### config.mk
export PLATFORM = ihp-sg13g2
export DESIGN_NAME = gray_updn_counter
export DESIGN_NICKNAME = d
export VERILOG_FILES = /design/src/rtl/gray_pkg.sv /design/src/rtl/gray2bin_n.sv /design/src/rtl/gray_updn_counter.sv
export SDC_FILE = /design/constraint.sdc
export NUM_CORES = 1
export LEC_CHECK = 0
export BUFFER_PORTS_ARGS = -buffer_cell sg13g2_buf_4
export CORE_AREA = 18 18 81 84
export DETAILED_ROUTE_END_ITERATION = 8
export DIE_AREA = 0 0 99 102
export PLACE_DENSITY_LB_ADDON = 0.12
export SETUP_SLACK_MARGIN = 0.1
export SYNTH_ARGS = -nofsm -noshare
export SYNTH_HDL_FRONTEND = slang
export SYNTH_SLANG_ARGS = --single-unit
### constraint.sdc
create_clock -name CLK -period 1.75 [get_ports CLK]
set_input_delay 0.0875 -clock CLK [delete_from_list [all_inputs] [get_ports CLK]]
set_output_delay 0.0875 -clock CLK [all_outputs]
set_load 0.02 [all_outputs]
### src/rtl/gray_pkg.sv
// ============================================================================
// Module      : gray_pkg
// Description : Shared Gray-code helpers and width limits for Gray counters.
// Revision    : 1.0 - initial release
// ============================================================================
`default_nettype none

package gray_pkg;

    localparam int GRAY_N_MIN = 2;
    localparam int GRAY_N_MAX = 16;

    // Operands are zero-extended to GRAY_N_MAX; callers truncate the result.
    function automatic logic [GRAY_N_MAX-1:0] bin2gray(input logic [GRAY_N_MAX-1:0] b);
        return b ^ (b >> 1);
    endfunction

    function automatic logic [GRAY_N_MAX-1:0] gray2bin(input logic [GRAY_N_MAX-1:0] g);
        logic [GRAY_N_MAX-1:0] b;
        b[GRAY_N_MAX-1] = g[GRAY_N_MAX-1];
        for (int i = GRAY_N_MAX-2; i >= 0; i--) begin
            b[i] = b[i+1] ^ g[i];
        end
        return b;
    endfunction

endpackage : gray_pkg

`default_nettype wire

### src/rtl/gray2bin_n.sv
// ============================================================================
// Module      : gray2bin_n
// Description : Purely combinational N-bit Gray-to-binary decoder.
// Revision    : 1.0 - initial release
// ============================================================================
`default_nettype none

module gray2bin_n
    import gray_pkg::*;
#(
    parameter int N = 4
) (
    input  logic [N-1:0] g_i,
    output logic [N-1:0] b_o
);

    assign b_o = N'(gray2bin(GRAY_N_MAX'(g_i)));

endmodule : gray2bin_n

`default_nettype wire

### src/rtl/gray_updn_counter.sv
// ============================================================================
// Module      : gray_updn_counter
// Description : Loadable up/down counter with registered Gray and binary
//               outputs and a one-cycle WRAP pulse. Define
//               GRAY_UPDN_COUNTER_SAT_EN to saturate at the limits instead
//               (WRAP then flags a blocked step).
// Revision    : 1.0 - initial release
// ============================================================================
`default_nettype none

module gray_updn_counter
    import gray_pkg::*;
#(
    parameter int N = 4
) (
    input  logic         CLK,
    input  logic         _RST,
    input  logic         _E,
    input  logic         UP,
    input  logic         _LD,
    input  logic [N-1:0] D,
    output logic [N-1:0] G,
    output logic [N-1:0] B,
    output logic         WRAP
);

    localparam logic [N-1:0] C_MAX = '1;

    logic [N-1:0] cnt_q, cnt_d;
    logic [N-1:0] gray_q, gray_d;
    logic         wrap_q, wrap_d;
    logic         at_limit;
    logic [N-1:0] dec_w;

    assign at_limit = UP ? (cnt_q == C_MAX) : (cnt_q == '0);

    always_comb begin
        cnt_d  = cnt_q;
        wrap_d = 1'b0;
        if (!_LD) begin
            cnt_d = D;
        end else if (!_E) begin
`ifdef GRAY_UPDN_COUNTER_SAT_EN
            // A blocked step holds the count and reports "limit hit".
            if (at_limit) begin
                wrap_d = 1'b1;
            end else begin
                cnt_d = UP ? cnt_q + 1'b1 : cnt_q - 1'b1;
            end
`else
            cnt_d  = UP ? cnt_q + 1'b1 : cnt_q - 1'b1;
            wrap_d = at_limit;
`endif
        end
    end

    assign gray_d = N'(bin2gray(GRAY_N_MAX'(cnt_d)));

    always_ff @(posedge CLK) begin
        if (!_RST) begin
            cnt_q  <= '0;
            gray_q <= '0;
            wrap_q <= 1'b0;
        end else begin
            cnt_q  <= cnt_d;
            gray_q <= gray_d;
            wrap_q <= wrap_d;
        end
    end

    assign B    = cnt_q;
    assign G    = gray_q;
    assign WRAP = wrap_q;

    gray2bin_n #(.N(N)) u_gray_dec (
        .g_i (gray_q),
        .b_o (dec_w)
    );

    a_gray_consistent: assert property (@(posedge CLK) disable iff (!_RST) dec_w == cnt_q);

endmodule : gray_updn_counter

`default_nettype wire

== Word-level counts from Yosys, hierarchy flattened ==
Cells that the tools add are included.

* Bits in registers: 9
* Bits of input ports: 9
* Output and inout bits: 9
* Word-level logic and storage cells: 15

* Add/subtract/negate cells: 2
* Equal/unequal tests: 1
* Muxes and demuxes: 4
* Bitwise logic cells: 3
* Reduce and logical (&&, ||, !) cells: 2

{| class="wikitable"
|+ Operators with widths
! kind !! number
|-
| $mux W4 || 3
|-
| $add A4 B1 Y4 const B || 1
|-
| $eq A4 B4 Y1 const B || 1
|-
| $logic_not A4 Y1 || 1
|-
| $sub A4 B1 Y4 const B || 1
|-
| $xor A4 B3 Y4 || 1
|-
| $reduce_or A3 Y1 || 1
|-
| $not A1 Y1 || 2
|-
| $mux W1 || 1
|}

== Longest topological paths before layout ==
* Depth in word-level cells: 5
* Depth in mapped cells: 5
* Mapped depth without buffers: 5

== Least setup slack after synthesis ==
No wires, ideal clock.

* Path kind: flip-flop to flip-flop
* Start: reg cnt_q[0] (netlist: B[0])
* End: reg gray_q[1] (netlist: G[1])
* Library setup time: 0.117 ns
* Arrival: 0.913 ns
* Required time: 1.633 ns
* Slack: 0.721 ns
* Stages on the path, launching flop included: 6
* Path buffers: 0
* Period minus slack after synthesis: 1.029 ns
* Cell sequence: dfrbpq_1 > xor2_1 > or4_1 > nand4_1 > xnor2_1 > and2_1

* Cells in the longest elaborated chain, start to end: 5
* Elaborated cells between the ends (all ways): 6
* Classes of those cells: 2 x add/sub; 3 x mux; 1 x bitwise

{| class="wikitable"
|+ Ends and longest elaborated chain
! what !! line !! source
|-
| start: declaration || gray_updn_counter.sv:29 || <nowiki>logic [N-1:0] cnt_q, cnt_d;</nowiki>
|-
| start signal: assignment || gray_updn_counter.sv:65 || <nowiki>cnt_q <= cnt_d;</nowiki>
|-
| $sub A4 B1 Y4 / $add A4 B1 Y4 (equally long branches) || gray_updn_counter.sv:51 || <nowiki>cnt_d = UP ? cnt_q + 1'b1 : cnt_q - 1'b1;</nowiki>
|-
| $mux W4 * || gray_updn_counter.sv:51 ||
|-
| $mux W4 * || gray_updn_counter.sv:42 || <nowiki>end else if (!_E) begin</nowiki>
|-
| $mux W4 * || gray_updn_counter.sv:40 || <nowiki>if (!_LD) begin</nowiki>
|-
| $xor A4 B3 Y4 * || gray_pkg.sv:15 || <nowiki>return b ^ (b >> 1);</nowiki>
|-
| end signal: assignment || gray_updn_counter.sv:66 || <nowiki>gray_q <= gray_d;</nowiki>
|-
| end: declaration || gray_updn_counter.sv:30 || <nowiki>logic [N-1:0] gray_q, gray_d;</nowiki>
|}

Every way passes the cells marked *; elsewhere a longest branch is shown, timed or not.
A chain may end at the register's enable or synchronous reset.

== Worst setup path in the final report ==
* Start: reg cnt_q[1] (netlist: B[1])
* End: reg gray_q[1] (netlist: G[1])

* Cells in the longest elaborated chain, start to end: 5
* Elaborated cells between the ends (all ways): 6
* Classes of those cells: 2 x add/sub; 3 x mux; 1 x bitwise

{| class="wikitable"
|+ Ends and longest elaborated chain
! what !! line
|-
| $sub A4 B1 Y4 / $add A4 B1 Y4 (equally long branches) || gray_updn_counter.sv:51
|-
| $mux W4 || gray_updn_counter.sv:51
|-
| $mux W4 * || gray_updn_counter.sv:42
|-
| $mux W4 * || gray_updn_counter.sv:40
|-
| $xor A4 B3 Y4 * || gray_pkg.sv:15
|}

Marked as above.

==> impl_metrics.ini <==
[routing]
routed_wirelength_mm = 1.70
drt_first_iter_violations = 34
final_antenna_net_count = 0
vias_after_detailed_routing = 428
route.layer.metal2.wl_mm = 1.02
wl_metal4_um = 22
drc_errors = 0
detailroute.wirelength.metal3_um = 663
routed_via_density = 5.42
wl_per_cell_um = 21.6
detail_route.first_pass.iterations = 4

[pwr]
swShare_pct = 20.3
p_sw_uw = 89.0
worst_ir_drop_vdd_v = 0.00117
power_frac_comb_pct = 20.9
pwr_density_cell_nw_per_um2 = 372
cellInternalPower_uw = 350
total_power_uw = 439
power_leakage_nw = 179
seq_power_share_pct = 62.6
power.clock.fraction_pct = 16.6

[critical_path]
crit_type = reg -> reg
worst-endpoint-required_ns = 1.79
r2r-start = B[1]
ff2ff_path_depth = 6
regToRegSetupSlack_ns = 0.63
cp-endpoint = G[1]
worst-path-max-fanout = 7
worst_setup_path_startpoint = B[1]
timing.critical_path.from_type = register
worstReg2RegEnd = G[1]
critical_path_arrival_ns = 1.16
end_kind = register

[cells_and_area]
stdcell_count = 79
final_net_count = 90
num_antenna_cells = 0
areaGrowthSynthToFinish_pct = 37.9
drive_above_1_share_pct = 26.6

[floorplan]
dieArea_um2 = 10100
tap-cell-count = 0
chipHeight_um = 102
fp.dieW_um = 99
floorplan.core_area_um2 = 4010
io_pins = 18
floorplan.initialDensity_pct = 21.4
row_count = 17

[yosys]
synthFlopType = dfrbpq_1
netlist_top_cells_area = dfrbpq_1, nor2_1, xnor2_1, mux2_1, and2_1
synth_top_area_share_pct = 45.8
post_synth_most_frequent_cells = dfrbpq_1, nor2_1, and2_1
synth_area_um2 = 856
netlist-cell-type-count = 20
synth.ff_latch_count = 8
synth_sequential_area_ratio_pct = 45.8
synthCells = 52
synthesis.area_per_instance_um2 = 16.5
synth_warnings = 1
synth_largest_area_cell = dfrbpq_1

[sta]
post-route-min-period_ns = 1.12
setup_repair_after_global_routing_missed_its_margin = false
final_count_of_negative_setup_slack_endpoints = 0
final.setup_skew_ns = 0.000650
post-route-period-util_pct = 63.9
worst-slew-pin-transition_ns = 0.211
fin_setup_tns_ns = 0
report.final.hold_viol_count = 0
drv_fanout = 0
maxSlewViolCount = 0
achievable-frequency_mhz = 894
timing.slew.headroom_pct = 91.6

[clock_network]
clk_root_buffer_cell = buf_2
hold_buffer_count_at_cts = 0
post-cts-setup-buffer-count = 0
clock_tree.buffer_depth = 2
clkSinkCount = 8
path_clk_slew_ns = 0.05
worstSkewPairLatency_ns = 0.15
cts_repair_resize_count = 0
cts_tree = done
ctsHtreeMaxLevel = 1
inserted_clock_buffers = 3

[placed_design]
portBuffers = 17
gp_congestion = 0.454
detailedPlacementHpwl_mm = 1.43
dpl.cell_count = 76

[grt]
gr-total-overflow = 0
first_global_vias = 472
grtUsageTotal_pct = 2.96
global_route_wire_length_before_repair_mm = 3.15
antenna_found_initial = 0
grt_max_degree = 9

[job]
timing.max_cap.violations = 0

[min_path]
hold_class = in -> reg
timing.hold.worst.start = _RST

[status]
status = complete, no violations
==> power by group through the flow <==
stage	clock (mW)	sequential, mW	combinational [mW]
after floorplan	0	0.287	0.0398
after global placement	0	0.278	0.0934
after detailed placement	0	0.279	0.0928
after CTS	0.0771	0.275	0.0934
after global routing	0.0892	0.276	0.103
final	0.0726	0.275	0.0915
==> metal layers <==
layer	part of all wire, %	GRT usage, %
Metal2	60	7.76
Metal3	39	4.42
Metal4	1.3	0
Metal5	0	0
==> worst max-delay path, cell delays in order (launching register included) <==
cell,delay (ns)
dfrbpq_1,0.19
buf_1,0.13
and2_1,0.11
a21o_1,0.12
a221oi_1,0.20
xnor2_1,0.14
and2_1,0.10
==> cells by family (layout without fill, tap and decap cells) <==
logic type | Yosys count | count (layout) | share of synthesized area [%]
multiplexers | 3 | 3 | 6.36
other | 1 | 8 | 0.847
buffers and inverters | 3 | 23 | 2.33
AND/OR/NAND/NOR | 24 | 24 | 25.4
AO/OA/AOI/OAI | 7 | 7 | 9.11
flip-flops | 8 | 8 | 45.8
XOR/XNOR | 6 | 6 | 10.2
==> per-stage QoR <==
step,setup slack (ns),utilization (%),cell area (µm²),hold slack (ns)
finish,0.632,29.5,1180,0.0951
global route,0.480,29.5,1180,0.0758
CTS,0.626,29.5,1180,0.0914
detailed placement,0.647,28.8,1150,0.260
global placement,0.634,28.8,1150,0.259
floorplan,0.721,-,907,0.149
==> placed cells by master, fill, tap and decap left out, drive strengths merged <==
| master | instances |
|---|---|
| buf | 21 |
| dfrbpq | 8 |
| tiehi | 8 |
| nor2 | 8 |
| and2 | 5 |
| xnor2 | 4 |
| a21oi | 3 |
| mux2 | 3 |
| or4 | 2 |
| nand4 | 2 |
| xor2 | 2 |
| nor4 | 2 |
| nand2 | 2 |
| a221oi | 2 |
| nand3 | 2 |
| inv | 2 |
| o21ai | 1 |
| nor2b | 1 |
| a21o | 1 |
==> final cells by class <==
cell class	instances	area, µm²
fill	288	2830
multi-input combinational	40	437
sequential	8	392
timing repair buffer	18	254
tie	8	58.1
clock buffer	3	27.2
inverter	2	12.7
==> sequential cells by signal, indices dropped and copies added (netlist names) <==
name / flops
B: 4
G: 3
WRAP: 1
==> worst min path at each step <==
stage	slack [ns]	cells past startpoint	to
3_5_place_dp	0.26	2	G[1]
4_1_cts	0.09	2	G[1]
2_1_floorplan	0.15	1	WRAP
5_1_grt	0.08	2	B[0]
3_3_place_gp	0.26	2	G[1]
6_report	0.1	2	G[1]
(Power assumes the default switching activity.)
